--- src/rtl/tdc_result_serializer_pkg.sv ---
// Shared definitions for the TDC readout path: FSM state encoding, the
// default counter width (shared with the upstream counter) and a helper
// that sizes internal counters.
package tdc_pkg;

  localparam int TDC_COUNTER_BITS = 8;

  typedef enum logic [1:0] {
    IDLE  = 2'b00,
    SHIFT = 2'b01,
    GAP   = 2'b10
  } state_e;

  // Width of a counter that must hold 0..n-1; never narrower than one bit.
  function automatic int cnt_w(input int n);
    return (n > 1) ? $clog2(n) : 1;
  endfunction

endpackage

--- src/rtl/tdc_result_serializer_if.sv ---
// Bundle between the TDC controller/counter side and the serializer.
// The master drives the measurement flag, count and overrun clear; the
// slave (serializer) drives the framed serial line and status flags.
interface tdc_result_serializer_if #(
  parameter int COUNTER_BITS = tdc_pkg::TDC_COUNTER_BITS
);
  logic                    running;
  logic [COUNTER_BITS-1:0] count_in;
  logic                    clear_ovr;
  logic                    sdata;
  logic                    sframe;
  logic                    done;
  logic                    busy;
  logic                    overrun;

  modport master (
    output running, count_in, clear_ovr,
    input  sdata, sframe, done, busy, overrun
  );

  modport slave (
    input  running, count_in, clear_ovr,
    output sdata, sframe, done, busy, overrun
  );
endinterface

--- src/rtl/tdc_result_serializer_bit_timer.sv ---
// Bit-period divider: counts clk cycles within one serial bit and raises
// strobe_o on the last cycle of the bit. load_i holds the count at zero so
// the first bit of a frame always gets its full BIT_CYCLES period.
module bit_timer
  import tdc_pkg::*;
#(
  parameter int BIT_CYCLES = 4
) (
  input  logic clk,
  input  logic rst,
  input  logic load_i,
  output logic strobe_o
);

  localparam int              DW   = cnt_w(BIT_CYCLES);
  localparam logic [DW-1:0]   LAST = DW'(BIT_CYCLES - 1);

  logic [DW-1:0] div_q;
  logic [DW-1:0] div_d;

  assign strobe_o = (div_q == LAST);

  // Next divider value: restart on load, wrap at the bit boundary.
  always_comb begin
    div_d = div_q + DW'(1);
    if (load_i || strobe_o) begin
      div_d = '0;
    end
  end

  // Divider register.
  always_ff @(posedge clk) begin
    if (rst) begin
      div_q <= '0;
    end else begin
      div_q <= div_d;
    end
  end

endmodule

--- src/rtl/tdc_result_serializer.sv ---
// Captures the TDC count when the measurement window closes and sends it
// MSB-first on a framed serial line. One extra measurement may wait in a
// pending slot; anything beyond that is dropped and flagged as overrun.
module tdc_result_serializer
  import tdc_pkg::*;
#(
  parameter int COUNTER_BITS = TDC_COUNTER_BITS,
  parameter int BIT_CYCLES   = 4
) (
  input  logic                      clk,
  input  logic                      rst,
  tdc_result_serializer_if.slave    bus
);

  localparam int            BW       = cnt_w(COUNTER_BITS);
  localparam logic [BW-1:0] LAST_BIT = BW'(COUNTER_BITS - 1);

  state_e                  state_q, state_d;
  logic                    run_dly_q;
  logic [COUNTER_BITS-1:0] shift_q, shift_d;
  logic [COUNTER_BITS-1:0] pend_q, pend_d;
  logic                    pend_vld_q, pend_vld_d;
  logic [BW-1:0]           bit_q, bit_d;
  logic                    ovr_q, ovr_d;
  logic                    sdata_q, sframe_q, done_q, busy_q;
  logic                    capture;
  logic                    bit_end;

  // Falling edge of the measurement window; count_in is valid this cycle.
  assign capture = run_dly_q & ~bus.running;

  bit_timer #(
    .BIT_CYCLES (BIT_CYCLES)
  ) u_bit_timer (
    .clk      (clk),
    .rst      (rst),
    .load_i   (state_q != SHIFT),
    .strobe_o (bit_end)
  );

  // Next-state logic for the FSM, shift register, pending slot and overrun.
  always_comb begin
    state_d    = state_q;
    shift_d    = shift_q;
    pend_d     = pend_q;
    pend_vld_d = pend_vld_q;
    bit_d      = bit_q;
    ovr_d      = ovr_q & ~bus.clear_ovr;

    case (state_q)
      IDLE: begin
        if (capture) begin
          shift_d = bus.count_in;
          bit_d   = '0;
          state_d = SHIFT;
        end
      end

      SHIFT: begin
        if (bit_end) begin
          shift_d = {shift_q[COUNTER_BITS-2:0], 1'b0};
          if (bit_q == LAST_BIT) begin
            bit_d   = '0;
            state_d = GAP;
          end else begin
            bit_d = bit_q + BW'(1);
          end
        end
        // Oldest waiting value wins; a newer one is lost.
        if (capture) begin
          if (pend_vld_q) begin
            ovr_d = 1'b1;
          end else begin
            pend_d     = bus.count_in;
            pend_vld_d = 1'b1;
          end
        end
      end

      GAP: begin
        bit_d = '0;
        if (pend_vld_q) begin
          shift_d    = pend_q;
          pend_vld_d = 1'b0;
          state_d    = SHIFT;
          // The slot frees up this cycle, so a coincident capture takes it.
          if (capture) begin
            pend_d     = bus.count_in;
            pend_vld_d = 1'b1;
          end
        end else if (capture) begin
          shift_d = bus.count_in;
          state_d = SHIFT;
        end else begin
          state_d = IDLE;
        end
      end

      default: begin
        state_d = IDLE;
      end
    endcase
  end

  // Control and data state registers.
  always_ff @(posedge clk) begin
    if (rst) begin
      state_q    <= IDLE;
      run_dly_q  <= 1'b0;
      shift_q    <= '0;
      pend_q     <= '0;
      pend_vld_q <= 1'b0;
      bit_q      <= '0;
      ovr_q      <= 1'b0;
    end else begin
      state_q    <= state_d;
      run_dly_q  <= bus.running;
      shift_q    <= shift_d;
      pend_q     <= pend_d;
      pend_vld_q <= pend_vld_d;
      bit_q      <= bit_d;
      ovr_q      <= ovr_d;
    end
  end

  // Registered outputs, decoded from next state so they align with it.
  always_ff @(posedge clk) begin
    if (rst) begin
      sdata_q  <= 1'b0;
      sframe_q <= 1'b0;
      done_q   <= 1'b0;
      busy_q   <= 1'b0;
    end else begin
      sframe_q <= (state_d == SHIFT);
      sdata_q  <= (state_d == SHIFT) & shift_d[COUNTER_BITS-1];
      done_q   <= (state_d == GAP);
      busy_q   <= (state_d != IDLE) | pend_vld_d;
    end
  end

  assign bus.sdata   = sdata_q;
  assign bus.sframe  = sframe_q;
  assign bus.done    = done_q;
  assign bus.busy    = busy_q;
  assign bus.overrun = ovr_q;

endmodule

--- src/flat_wrapper.sv ---
// flat-port wrapper written by rule: the top's interface ports become plain ports
module tdc_result_serializer_flat import tdc_pkg::*;
#(
  parameter int COUNTER_BITS = TDC_COUNTER_BITS,
  parameter int BIT_CYCLES   = 4
)
  (clk, rst, bus_running, bus_count_in, bus_clear_ovr, bus_sdata, bus_sframe, bus_done, bus_busy, bus_overrun);
  tdc_result_serializer_if #(.COUNTER_BITS(COUNTER_BITS)) bus_i ();
  input  logic clk;
  input  logic rst;
  input wire logic [$bits(bus_i.running)-1:0] bus_running;
  input wire logic [$bits(bus_i.count_in)-1:0] bus_count_in;
  input wire logic [$bits(bus_i.clear_ovr)-1:0] bus_clear_ovr;
  output wire logic [$bits(bus_i.sdata)-1:0] bus_sdata;
  output wire logic [$bits(bus_i.sframe)-1:0] bus_sframe;
  output wire logic [$bits(bus_i.done)-1:0] bus_done;
  output wire logic [$bits(bus_i.busy)-1:0] bus_busy;
  output wire logic [$bits(bus_i.overrun)-1:0] bus_overrun;
  assign bus_i.running = bus_running;
  assign bus_i.count_in = bus_count_in;
  assign bus_i.clear_ovr = bus_clear_ovr;
  assign bus_sdata = bus_i.sdata;
  assign bus_sframe = bus_i.sframe;
  assign bus_done = bus_i.done;
  assign bus_busy = bus_i.busy;
  assign bus_overrun = bus_i.overrun;
  tdc_result_serializer #(.COUNTER_BITS(COUNTER_BITS), .BIT_CYCLES(BIT_CYCLES)) u_core (.clk(clk), .rst(rst), .bus(bus_i));
endmodule
--- config.mk ---
export PLATFORM = ihp-sg13g2
export DESIGN_NAME = tdc_result_serializer_flat
export DESIGN_NICKNAME = d
export VERILOG_FILES = /design/src/rtl/tdc_result_serializer_pkg.sv /design/src/rtl/tdc_result_serializer_if.sv /design/src/rtl/tdc_result_serializer_bit_timer.sv /design/src/rtl/tdc_result_serializer.sv /design/src/flat_wrapper.sv
export SDC_FILE = /design/constraint.sdc
export NUM_CORES = 1
export LEC_CHECK = 0
export BUFFER_PORTS_ARGS = -buffer_cell sg13g2_buf_2
export CORE_MARGIN = 22
export CORE_UTILIZATION = 52
export CTS_CLUSTER_DIAMETER = 30
export CTS_CLUSTER_SIZE = 7
export DETAILED_ROUTE_END_ITERATION = 8
export GPL_TIMING_DRIVEN = 0
export HOLD_SLACK_MARGIN = 0.15
export PLACE_DENSITY = 0.77
export SLEW_MARGIN = 20
export SYNTH_ARGS = -nofsm -noshare
export SYNTH_HDL_FRONTEND = slang
export SYNTH_SLANG_ARGS = --single-unit
--- constraint.sdc ---
create_clock -name clk -period 0.9 [get_ports clk]
set_input_delay 0.135 -clock clk [delete_from_list [all_inputs] [get_ports clk]]
set_output_delay 0.135 -clock clk [all_outputs]
set_load 0.005 [all_outputs]
==> results of run 1 <==
==> kinds of logic (layout without fill, tap and decap cells) <==
logic type	after synthesis	count (layout)	synth area share [%]
AO/OA/AOI/OAI	54	54	20.38
flip-flops	28	28	49.87
XOR/XNOR	2	2	1.055
AND/OR/NAND/NOR	53	53	17.55
multiplexers	7	7	4.618
other	1	28	0.2639
buffers and inverters	19	88	6.267
==> final cells by class <==
cell class	instances	area, um^2	area share [%]
clock buffers	8	94.35	2.429
repair buffers	63	794.7	20.46
tie cells	28	203.2	5.231
multi-input cells	116	1252	32.23
inverters	8	43.55	1.121
plain buffers	9	117.9	3.036
flip-flops and latches	28	1379	35.50
==> what timing repair did <==
item / 4_1_cts / 5_1_grt
pin swaps: 27 / 17
setup buffers: 22 / 7
gates resized for setup: 34 / 15
hold buffers: 11 / 1
endpoints found under the setup margin: 25 / 24
hold endpoints to repair: 11 / 1
==> stage by stage <==
stage / setup slack [ns] / cells / instance area (um^2)
final: -0.2328 / 260 / 3885
after global routing: -0.2871 / 260 / 3885
after CTS: -0.1697 / 255 / 3739
after detailed placement: -0.4261 / 216 / 3166
after global placement: -0.1785 / 207 / 3101
after floorplan: -0.06538 / 191 / 2956
==> layer usage <==
metal | vias to the layer above | share of wire [%]
Metal5 | - | 0
Metal2 | 723 | 56
Metal1 | 776 | -
Metal3 | 53 | 39
Metal4 | 0 | 4.4
==> registers in the layout, indices dropped and copies added, names as in the netlist <==
register,flops
u_core.pend_q,8
u_core.shift_q,8
u_core.bit_q,3
u_core.u_bit_timer.div_q,2
u_core.bus.busy,1
u_core.bus.done,1
u_core.bus.overrun,1
u_core.bus.sdata,1
u_core.bus.sframe,1
u_core.pend_vld_q,1
u_core.run_dly_q,1
==> power by group through the flow <==
stage | sequential (uW) | clock, uW | combinational (uW)
finish | 1740 | 519 | 275
global route | 1740 | 579 | 293
CTS | 1740 | 526 | 240
detailed placement | 1760 | 0 | 176
global placement | 1760 | 0 | 164
floorplan | 1760 | 0 | 116
==> worst min-delay path, stage by stage <==
cell and delay (ns):
buf_2 0.06, inv_1 0.12, o21ai_1 0.07, a21oi_1 0.04
==> cell usage in the layout, fill, tap and decap left out, types with 3 or more instances in the layout <==
master and count:
nand2_1 6, nand3b_1 3, nor2_1 6, tiehi 28
dfrbpq_1 24, inv_1 8, nand3_1 11, a21oi_2 3
and3_1 3, nand2b_1 4, mux2_1 7, buf_4 7
buf_2 24, dfrbpq_2 4, a221oi_1 10, buf_1 26
nor3_1 3, buf_8 9, a21oi_1 17, dlygate4sd3_1 12
nand2_2 3, o21ai_1 20
==> worst max path at each step <==
stage | start | end | slack (ns) | cells after the start
2_1_floorplan | u_core.bus.done$_SDFF_PP0_ | u_core.bit_q[1]$_SDFFE_PP0P_ | -0.07 | 5
3_3_place_gp | u_core.bus.done$_SDFF_PP0_ | u_core.bus.sdata$_SDFF_PP0_ | -0.18 | 5
3_5_place_dp | u_core.bus.done$_SDFF_PP0_ | u_core.shift_q[3]$_SDFFE_PP0P_ | -0.43 | 8
4_1_cts | u_core.bus.done$_SDFF_PP0_ | u_core.bit_q[1]$_SDFFE_PP0P_ | -0.17 | 6
5_1_grt | u_core.bus.done$_SDFF_PP0_ | u_core.bus.sdata$_SDFF_PP0_ | -0.29 | 6
6_report | u_core.bus.done$_SDFF_PP0_ | u_core.bit_q[1]$_SDFFE_PP0P_ | -0.23 | 6
==> summary.txt, run 1 <==
STA
  • RSZ-0062 raised after global routing: true
  • Max-fanout violation count: 0
  • Peak Freq: approximately 900 MHz
  • Period utilisation layout: 125.9%
  • Max-slew violations: 0
  • Clock skew: 0.005492 ns
  • Min Tclk post-route: 1.133 ns
  • Fin. Hold Viols: 0
  • Slew HR: 91.18%
  • Final setup violation count: 23
  • Worst-margin pin slew: 0.2210 ns
  • Setup TNS: -2.877 ns
  • WHS: between 0.2 and 0.25 ns
  • Final Worst Setup Slack: -0.2328 ns

Pwr
  • Gate power share: a little over a tenth
  • IR drop worst, VDD: around 4.3 mV
  • Sw power: about 420 uW
  • Sw Ratio: 16.74%
  • Final total power: between 2000 and 3000 uW
  • Internal Power: around 2100 uW
  • Reg power frac: 68.7%
  • PwrDens: 652.5 nW/um^2
  • Leak pwr: 0.1136 uW
  • Clock share of power: 20.5%

Drt
  • WL Metal4: 275 um
  • DR vias: approximately 1600
  • Routed Wire Length: between 6000 and 7000 um
  • Wire per inst: between 20 and 25 um
  • 1st-iter DRT viols: around 110
  • Metal3 wire len: between 2000 and 2500 um
  • Vias/cell: about 6
  • First drt pass iteration count: 4
  • Wire length on Metal2: between 3000 and 4000 um
  • Final ANT Viol Nets: 0
  • DRC viols: 0

Global route
  • Largest net degree at the start of global routing: 9
  • First-pass GRT wire length: ~9600 um
  • Initial antenna violation count: 0
  • Gr busiest metal: Metal2
  • Total GRT Usage: approximately 6.3%
  • Metal4 GRT Util: less than 1%
  • GRT overflow: 0
  • GR Util Metal2: ~17%
  • Grt Metal3 use: under 10%
  • Vias in the first global route: around 1500

Critical path
  • Crit end category: register
  • Startpoint Class: register
  • Reg2reg end: u_core.bit_q[1]$_SDFFE_PP0P_
  • CP Buf/Inv Count: 2
  • Reg-to-reg slack, setup: -0.23 ns
  • Crit-path max FO: 4
  • Setup CP Type: register to register
  • Crit path max-delay family: simple AND/OR/NAND/NOR gates
  • R2r startpoint: u_core.bus.done$_SDFF_PP0_
  • Crit-path cells: buf_8, nand3b_1, buf_1, a221oi_1, xor2_1, and3_1
  • WP data arrival: approximately 1.2 ns
  • R2R cell count: 6
  • CP peak stage delay: ~0.2 ns
  • Worst EP required: slightly below 1 ns
  • Critical Path Slowest Stage Cell: dfrbpq_2

Place
  • # port buffers: 16
  • GPL Wtd Cong: 0.4960
  • Post-DP HPWL: a little over 4000 um

Floorplanning
  • Core ar.: approximately 5200 um^2
  • Die area: around 14000 um^2
  • Num ports: 17
  • Die span in y: about 120 um
  • Die W: between 100 and 150 um
  • Tapcell count: 0
  • Site Rows: 19
  • Starting Density: roughly 53%

Run status
  • Status: finished with violations
  • Violated checks: negative setup slack

Clock tree
  • Clk sink count: 28
  • Num CTS Buffers: 5
  • CTS Root Cell: buf_4
  • Worst-path clk slew: around 0.050 ns
  • Worst skew pair latency: 0.20 ns
  • Clk buf depth: 2
  • CTS tree: done
  • Max H-tree Level: 2

Min path
  • Hold path endpoint: u_core.shift_q[2]$_SDFFE_PP0P_
  • Hold path depth: 4
  • Worst Min Path Start: rst
  • Worst hold path type: input pin to register

Final layout
  • Antenna Diode Count: 0
  • Share of layout cells above drive strength 1: a little under a quarter
  • Utilization after layout: between 70 and 80%
  • Layout overhead on the synthesized area: 41.23%
  • Nets: approximately 270
  • Fill count: 217

Yosys
  • Yosys cell types: 27
  • Most frequent cell after synthesis: dfrbpq_1
  • Yosys top cell by area: dfrbpq_1
  • Syn Std Cell Area: around 2800 um^2
  • Most frequent cells after synthesis: dfrbpq_1 (28), o21ai_1 (20), a21oi_1 (19), nand3_1 (11), a221oi_1 (10)
  • Ys flop type: dfrbpq_1
  • Sequential-to-total area share from yosys stat: between 40 and 50%
  • Avg Inst Size Synth: 16.77 um^2
  • Cell count after synthesis: roughly 160
  • Cells taking the most area after synthesis: dfrbpq_1 (50%), o21ai_1 (6.6%), a21oi_1 (6.3%), a221oi_1 (5.3%), mux2_1 (4.6%)
  • Syn. warnings: 1
  • FF+latch count, synth: 28
  • Top cell type's share of synthesized area: approximately 50%

Flow run
  • Max Cap Viol: 0
(Power assumes the default switching activity.)
==> inputs of run 2 (changes only) <==
--- a/config.mk
+++ b/config.mk
@@ -8,12 +8,13 @@
 export BUFFER_PORTS_ARGS = -buffer_cell sg13g2_buf_2
 export CORE_MARGIN = 22
 export CORE_UTILIZATION = 52
-export CTS_CLUSTER_DIAMETER = 30
+export CTS_CLUSTER_DIAMETER = 200
 export CTS_CLUSTER_SIZE = 7
 export DETAILED_ROUTE_END_ITERATION = 8
 export GPL_TIMING_DRIVEN = 0
 export HOLD_SLACK_MARGIN = 0.15
 export PLACE_DENSITY = 0.77
+export SETUP_SLACK_MARGIN = 0.5
 export SLEW_MARGIN = 20
 export SYNTH_ARGS = -nofsm -noshare
 export SYNTH_HDL_FRONTEND = slang
==> run 2 against run 1 <==
Compared with the run above:
- the flow still finishes with violations (negative setup slack)
- via count grew 1.5%
- non-clock buffer count shrank 4
- count of clock-buffer cells in the layout is the same
- sequential share of layout area shrank 0.44 points
- clock power shrank 0.8%
- total power is essentially flat
- hold slack lost 0.14 ns
- first-iteration DRC count grew 22%
- wire length grew 4.1%
- worst setup slack lost 0.056 ns
- combinational power grew 1%
- critical endpoint is now u_core.bus.sdata$_SDFF_PP0_
- largest cell class unchanged
- largest power group unchanged
==> summary.txt, run 2 (synthesized netlist as in run 1, its figures left out) <==
Run status
  • Status: finished with violations (unchanged)
  • Violated checks: negative setup slack (unchanged)

Global route
  • Initial antenna violation count: 0 (unchanged)
  • Largest net degree at the start of global routing: 9 (unchanged)
  • Vias in the first global route: 1531 (was 1505)
  • Total GRT Usage: 6.576% (was 6.337%)
  • GRT overflow: 0 (unchanged)
  • First-pass GRT wire length: 9885 um (was 9626 um)

Final layout
  • Layout overhead on the synthesized area: 42.61% (was 41.23%)
  • Nets: 267 (was 271)
  • Final std cells w/o fill: 256 (was 260)
  • Antenna Diode Count: 0 (unchanged)
  • Share of layout cells above drive strength 1: 26.56% (was 23.08%)
  • Most common cell after layout, fill and taps aside: buf_2 (was tiehi)
  • Most frequent cells in the layout: buf_2 (30), tiehi (28), dfrbpq_1 (26) (was tiehi (28), buf_1 (26), buf_2 (24), dfrbpq_1 (24), o21ai_1 (20))
  • Top Registers: u_core.pend_q x8, u_core.shift_q x8, u_core.bit_q x3 (unchanged)

Critical path
  • R2r startpoint: u_core.bus.done$_SDFF_PP0_ (unchanged)
  • WP data arrival: 1.24 ns (was 1.22 ns)
  • R2R cell count: 8 (was 6)
  • Critical Path Source: u_core.bus.done$_SDFF_PP0_ (unchanged)
  • Worst EP required: 0.95 ns (was 0.99 ns)
  • Startpoint Class: register (unchanged)
  • Setup CP Type: register to register (unchanged)
  • Crit-path max FO: 3 (was 4)
  • Crit end category: register (unchanged)

Clock tree
  • Worst skew pair latency: 0.20 ns (about the same)
  • Num CTS Buffers: 5 (unchanged)
  • Max H-tree Level: 2 (unchanged)
  • CTS tree: done (unchanged)
  • Clk sink count: 28 (unchanged)
  • Worst-path clk slew: 0.05 ns (about the same)
  • CTS Root Cell: buf_4 (unchanged)
  • Clk buf depth: 2 (unchanged)

STA
  • Clock skew: 0.002188 ns (was 0.005492 ns)
  • Max-slew violations: 0 (unchanged)
  • Peak Freq: 841.0 MHz (was 882.8 MHz)
  • RSZ-0062 raised after global routing: true (unchanged)
  • Max-fanout violation count: 0 (unchanged)
  • Fin. Hold Viols: 0 (unchanged)
  • Period utilisation layout: 132.1% (was 125.9%)
  • Worst-margin pin slew: 0.2069 ns (was 0.2210 ns)
  • Final Worst Setup Slack: -0.2891 ns (was -0.2328 ns)
  • Final setup violation count: 26 (was 23)
  • Min Tclk post-route: 1.189 ns (was 1.133 ns)
  • WHS: 0.09628 ns (was 0.2393 ns)
  • Slew HR: 91.75% (was 91.18%)

Place
  • Post-DP HPWL: 4114 um (was 4067 um)
  • # port buffers: 16 (unchanged)
  • GPL Wtd Cong: 0.4864 (was 0.4960)
  • Cells after DPL: 216 (unchanged)

Min path
  • Hold path depth: 2 (was 4)
  • Worst hold path type: input pin to register (unchanged)
  • Worst Min Path Start: bus_running (was rst)

Drt
  • First drt pass iteration count: 4 (unchanged)
  • Vias/cell: 6.152 (was 5.969)
  • 1st-iter DRT viols: 128 (was 105)
  • Final ANT Viol Nets: 0 (unchanged)
  • DRC viols: 0 (unchanged)
  • DR vias: 1575 (was 1552)
  • Wire per inst: 25.37 um (was 24.00 um)
  • Metal3 wire len: 2588 um (was 2454 um)
  • Wire length on Metal2: 3213 um (was 3509 um)
  • Routed Wire Length: 6495 um (was 6239 um)
  • WL Metal4: 657 um (was 275 um)

Floorplanning
  • Die W: 116.7 um (unchanged)
  • Starting Density: 52.84% (unchanged)
  • Die span in y: 116.7 um (unchanged)
  • Site Rows: 19 (unchanged)
  • Num ports: 17 (unchanged)
  • Core ar.: 5206 um^2 (unchanged)
  • Die area: 13630 um^2 (unchanged)
  • Tapcell count: 0 (unchanged)

Pwr
  • Sw power: 421.9 uW (was 424.2 uW)
  • Internal Power: 2115 uW (was 2110 uW)
  • Sw Ratio: 16.63% (was 16.74%)
  • Reg power frac: 68.7% (about the same)
  • Leak pwr: 0.1150 uW (was 0.1136 uW)
  • Gate power share: 11.0% (was 10.8%)
  • Clock share of power: 20.3% (was 20.5%)
  • Final total power: 2537 uW (was 2535 uW)
  • PwrDens: 646.6 nW/um^2 (was 652.5 nW/um^2)
  • IR drop worst, VDD: 6.160 mV (was 4.323 mV)

Flow run
  • Max Cap Viol: 0 (unchanged)
-- run 2: what timing repair did --
item | 4_1_cts | 5_1_grt
setup buffers | 25 | 7
pin swaps | 27 | 15
setup endpoints to repair | 33 | 33
endpoints found under the hold margin | 11 | 11
resized for setup | 43 | 5
-- run 2: final cells by class --
| type | instances | area [um^2] |
|---|---|---|
| Sequential cell | 28 | 1375 |
| Fill cell | 211 | 1283 |
| Multi-Input combinational cell | 116 | 1248 |
| Timing Repair Buffer | 57 | 704.0 |
| Buffer | 11 | 254.0 |
| Tie cell | 28 | 203.2 |
| Clock buffer | 8 | 94.35 |
| Inverter | 8 | 43.55 |
-- run 2: power groups by stage --
stage	Combinational (uW)	Sequential [uW]	Clock (uW)
4_1_cts	260	1740	536
3_5_place_dp	200	1760	0
5_1_grt	299	1740	577
2_1_floorplan	139	1760	0
3_3_place_gp	186	1760	0
6_report	279	1740	515
-- run 2: metal layers --
layer	GRT usage (%)	up-vias	share of wire, %
Metal4	0.2797	6	10
Metal1	-	764	-
Metal3	9.650	110	40
Metal5	0	-	0.54
Metal2	17.45	695	49
-- run 2: critical path, stage by stage, from the launching register on --
cell and delay (ns):
dfrbpq_2 0.21, buf_16 0.08, buf_16 0.07, buf_2 0.09
buf_8 0.09, a21oi_2 0.10, and3_1 0.15, a221oi_1 0.06
a221oi_1 0.19
-- run 2: through the flow --
step | setup slack [ns] | util (%) | setup TNS [ns] | instance area, um^2
detailed placement | -0.4507 | 62.98 | -7.585 | 3279
CTS | -0.2523 | 73.61 | -4.512 | 3832
global placement | -0.1883 | 61.73 | -2.441 | 3213
floorplan | -0.06538 | - | -0.2726 | 3068
finish | -0.2891 | 75.36 | -5.469 | 3923
global route | -0.3309 | 75.36 | -7.092 | 3923
-- run 2: worst paths after layout --
path                                        end  slack, ns
setup / recovery    u_core.bus.sdata$_SDFF_PP0_      -0.29
hold / removal      u_core.run_dly_q$_SDFF_PP0_        0.1
setup reg to reg    u_core.bus.sdata$_SDFF_PP0_      -0.29
hold reg to reg   u_core.pend_q[0]$_SDFFE_PP0P_       0.31
==> inputs of run 3 (changes only) <==
--- a/config.mk
+++ b/config.mk
@@ -7,13 +7,13 @@
 export LEC_CHECK = 0
 export BUFFER_PORTS_ARGS = -buffer_cell sg13g2_buf_2
 export CORE_MARGIN = 22
-export CORE_UTILIZATION = 52
+export CORE_UTILIZATION = 62
 export CTS_CLUSTER_DIAMETER = 200
 export CTS_CLUSTER_SIZE = 7
 export DETAILED_ROUTE_END_ITERATION = 8
 export GPL_TIMING_DRIVEN = 0
 export HOLD_SLACK_MARGIN = 0.15
-export PLACE_DENSITY = 0.77
+export PLACE_DENSITY = 0.86
 export SETUP_SLACK_MARGIN = 0.5
 export SLEW_MARGIN = 20
 export SYNTH_ARGS = -nofsm -noshare
==> constraint.sdc (replaced) <==
create_clock -name clk -period 1.48 [get_ports clk]
set_input_delay 0.222 -clock clk [delete_from_list [all_inputs] [get_ports clk]]
set_output_delay 0.222 -clock clk [all_outputs]
set_load 0.005 [all_outputs]
==> run 3 against run 2 <==
Compared with the run above:
- sequential share of layout area up 2.5 points
- sequential power down 40%
- combinational power down 46%
- non-clock buffer count down 1
- register-to-register slack better by 0.52 ns
- worst setup slack better by 0.52 ns
- critical path type unchanged
- sequential cell count unchanged
- highest routed layer unchanged
- hold slack better by 0.085 ns
- largest power group unchanged
- cell count down 1.6%
- final area down 6.6%
- the flow now finishes without violations
- die area down 10%
==> summary.txt, run 3 (synthesized netlist as in run 1, its figures left out) <==
Run status
  • Status: complete, no violations (was finished with violations)

Min path
  • Worst hold path type: input pin to register (unchanged)
  • Worst Min Path Start: bus_running (unchanged)
  • Hold path depth: 2 (unchanged)
  • Hold path endpoint: u_core.run_dly_q$_SDFF_PP0_ (unchanged)

Critical path
  • R2R cell count: 8 (unchanged)
  • WP data arrival: 1.32 ns (was 1.24 ns)
  • CP Buf/Inv Count: 4 (unchanged)
  • Critical Path Slowest Stage Cell: dfrbpq_2 (unchanged)
  • Crit end category: register (unchanged)
  • Crit-path max FO: 8 (was 3)
  • CP peak stage delay: 0.22 ns (was 0.21 ns)
  • Cell mode on critical path: buf_16
  • Crit-path cells: buf_16, buf_16, buf_8, nand2b_2, o21ai_1, buf_4, nand3_1, a21oi_1 (was buf_16, buf_16, buf_2, buf_8, a21oi_2, and3_1, a221oi_1, a221oi_1)
  • Crit. path cell count: 8 (unchanged)
  • Setup CP Type: register to register (unchanged)
  • Startpoint Class: register (unchanged)
  • Crit path max-delay family: buffers and inverters (was compound AO/OA/AOI/OAI gates)
  • Reg2reg end: u_core.pend_q[2]$_SDFFE_PP0P_ (was u_core.bus.sdata$_SDFF_PP0_)
  • Worst EP required: 1.55 ns (was 0.95 ns)
  • Reg-to-reg slack, setup: 0.23 ns (was -0.29 ns)
  • R2r startpoint: u_core.bus.done$_SDFF_PP0_ (unchanged)

Final layout
  • Fill count: 140 (was 211)
  • Nets: 266 (was 267)
  • Share of layout cells above drive strength 1: 24.21% (was 26.56%)
  • Top Registers: u_core.pend_q x8, u_core.shift_q x8, u_core.bit_q x3 (unchanged)
  • Most frequent cells in the layout: buf_2 (35), tiehi (28), dfrbpq_1 (26) (was buf_2 (30), tiehi (28), dfrbpq_1 (26))
  • Layout overhead on the synthesized area: 33.18% (was 42.61%)
  • Footprint of the multi-input gates: 1243 um^2 (was 1248 um^2)
  • Register area: 1375 um^2 (unchanged)
  • Most common cell after layout, fill and taps aside: buf_2 (unchanged)
  • Antenna Diode Count: 0 (unchanged)

Global route
  • Largest net degree at the start of global routing: 9 (unchanged)
  • Total GRT Usage: 8.071% (was 6.576%)
  • First-pass GRT wire length: 10730 um (was 9885 um)
  • Vias in the first global route: 1620 (was 1531)
  • Initial antenna violation count: 0 (unchanged)
  • GRT overflow: 0 (unchanged)

Clock tree
  • Clk sink count: 28 (unchanged)
  • Clk buf depth: 2 (unchanged)
  • CTS Root Cell: buf_2 (was buf_4)
  • Max H-tree Level: 2 (unchanged)
  • Num CTS Buffers: 5 (unchanged)
  • Worst skew pair latency: 0.21 ns (was 0.20 ns)
  • CTS tree: done (unchanged)
  • Worst-path clk slew: 0.09 ns (was 0.05 ns)

Floorplanning
  • Num ports: 17 (unchanged)
  • Die W: 110.6 um (was 116.7 um)
  • Core ar.: 4257 um^2 (was 5206 um^2)
  • Tapcell count: 0 (unchanged)
  • Die span in y: 110.6 um (was 116.7 um)
  • Site Rows: 17 (was 19)
  • Starting Density: 64.62% (was 52.84%)
  • Die area: 12230 um^2 (was 13630 um^2)

Pwr
  • Internal Power: 1174 uW (was 2115 uW)
  • Clock share of power: 15.6% (was 20.3%)
  • IR drop worst, VDD: 3.898 mV (was 6.160 mV)
  • Gate power share: 10.5% (was 11.0%)
  • Leak pwr: 0.06693 uW (was 0.1150 uW)
  • PwrDens: 388.3 nW/um^2 (was 646.6 nW/um^2)
  • Sw power: 248.4 uW (was 421.9 uW)
  • Sw Ratio: 17.46% (was 16.63%)
  • Reg power frac: 73.9% (was 68.7%)

STA
  • RSZ-0062 raised after global routing: true (unchanged)
  • Period utilisation layout: 84.29% (was 132.1%)
  • Worst-margin pin slew: 0.2195 ns (was 0.2069 ns)
  • Max-fanout violation count: 0 (unchanged)
  • Setup TNS: 0 ns (was -5.469 ns)
  • Min Tclk post-route: 1.248 ns (was 1.189 ns)
  • WHS: 0.1812 ns (was 0.09628 ns)
  • Final setup violation count: 0 (was 26)
  • Clock skew: 0.008915 ns (was 0.002188 ns)
  • Fin. Hold Viols: 0 (unchanged)
  • Max-slew violations: 0 (unchanged)
  • Peak Freq: 801.6 MHz (was 841.0 MHz)
  • Slew HR: 91.24% (was 91.75%)

Drt
  • Wire per inst: 29.79 um (was 25.37 um)
  • First drt pass iteration count: 5 (was 4)
  • Final ANT Viol Nets: 0 (unchanged)
  • Vias/cell: 6.885 (was 6.152)
  • DRC viols: 0 (unchanged)
  • Routed Wire Length: 7506 um (was 6495 um)
  • 1st-iter DRT viols: 162 (was 128)
  • DR vias: 1735 (was 1575)

Place
  • Post-DP HPWL: 4250 um (was 4114 um)
  • GPL Wtd Cong: 0.4787 (was 0.4864)
  • # port buffers: 16 (unchanged)

Flow run
  • Max Cap Viol: 0 (unchanged)
-- run 3: layout make-up --
type                    count  share of cell area (%)
plain buffers              11                   4.309
clock buffers               5                   1.238
inverters                   8                   1.189
multi-input cells         116                   33.93
flip-flops and latches     28                   37.54
tie cells                  28                   5.547
repair buffers             56                   16.25
-- run 3: timing repair --
action,CTS,global route
pin swaps,29,18
gates resized for setup,33,8
setup buffers,25,5
hold buffers,1,0
hold endpoints to repair,1,0
endpoints found under the setup margin,26,25
-- run 3: per-stage QoR --
| stage | setup slack [ns] | std cells | total power [uW] | utilization, % | area [um^2] |
|---|---|---|---|---|---|
| after floorplan | 0.5060 | 191 | 1140 | - | 2948 |
| after global placement | 0.3733 | 207 | 1169 | 72.68 | 3094 |
| after detailed placement | 0.1065 | 216 | 1179 | 74.21 | 3159 |
| after CTS | 0.3026 | 247 | 1398 | 83.59 | 3558 |
| after global routing | 0.1774 | 252 | 1453 | 86.06 | 3663 |
| final | 0.2325 | 252 | 1422 | 86.06 | 3663 |
-- run 3: worst max path at each step --
stage / to / start / slack [ns]
floorplan: u_core.bit_q[1]$_SDFFE_PP0P_ / u_core.bus.done$_SDFF_PP0_ / 0.51
global placement: u_core.bus.sdata$_SDFF_PP0_ / u_core.bus.done$_SDFF_PP0_ / 0.37
detailed placement: u_core.shift_q[0]$_SDFFE_PP0P_ / u_core.bus.done$_SDFF_PP0_ / 0.11
CTS: u_core.bit_q[1]$_SDFFE_PP0P_ / u_core.bus.done$_SDFF_PP0_ / 0.30
global route: u_core.pend_q[2]$_SDFFE_PP0P_ / u_core.bus.done$_SDFF_PP0_ / 0.18
finish: u_core.pend_q[2]$_SDFFE_PP0P_ / u_core.bus.done$_SDFF_PP0_ / 0.23
-- run 3: metal layers --
layer / track usage [%] / vias to the layer above / routed length (um)
Metal1: - / 758 / -
Metal2: 20.37 / 766 / 3344
Metal3: 11.22 / 197 / 2834
Metal4: 2.215 / 14 / 1261
Metal5: 0 / - / 66
-- run 3: power groups by stage --
stage / Combinational, uW / Sequential (uW) / Clock [uW]
floorplan: 70.2 / 1070 / 0
global placement: 97.8 / 1070 / 0
detailed placement: 107 / 1070 / 0
CTS: 127 / 1050 / 222
global route: 160 / 1050 / 243
finish: 150 / 1050 / 222
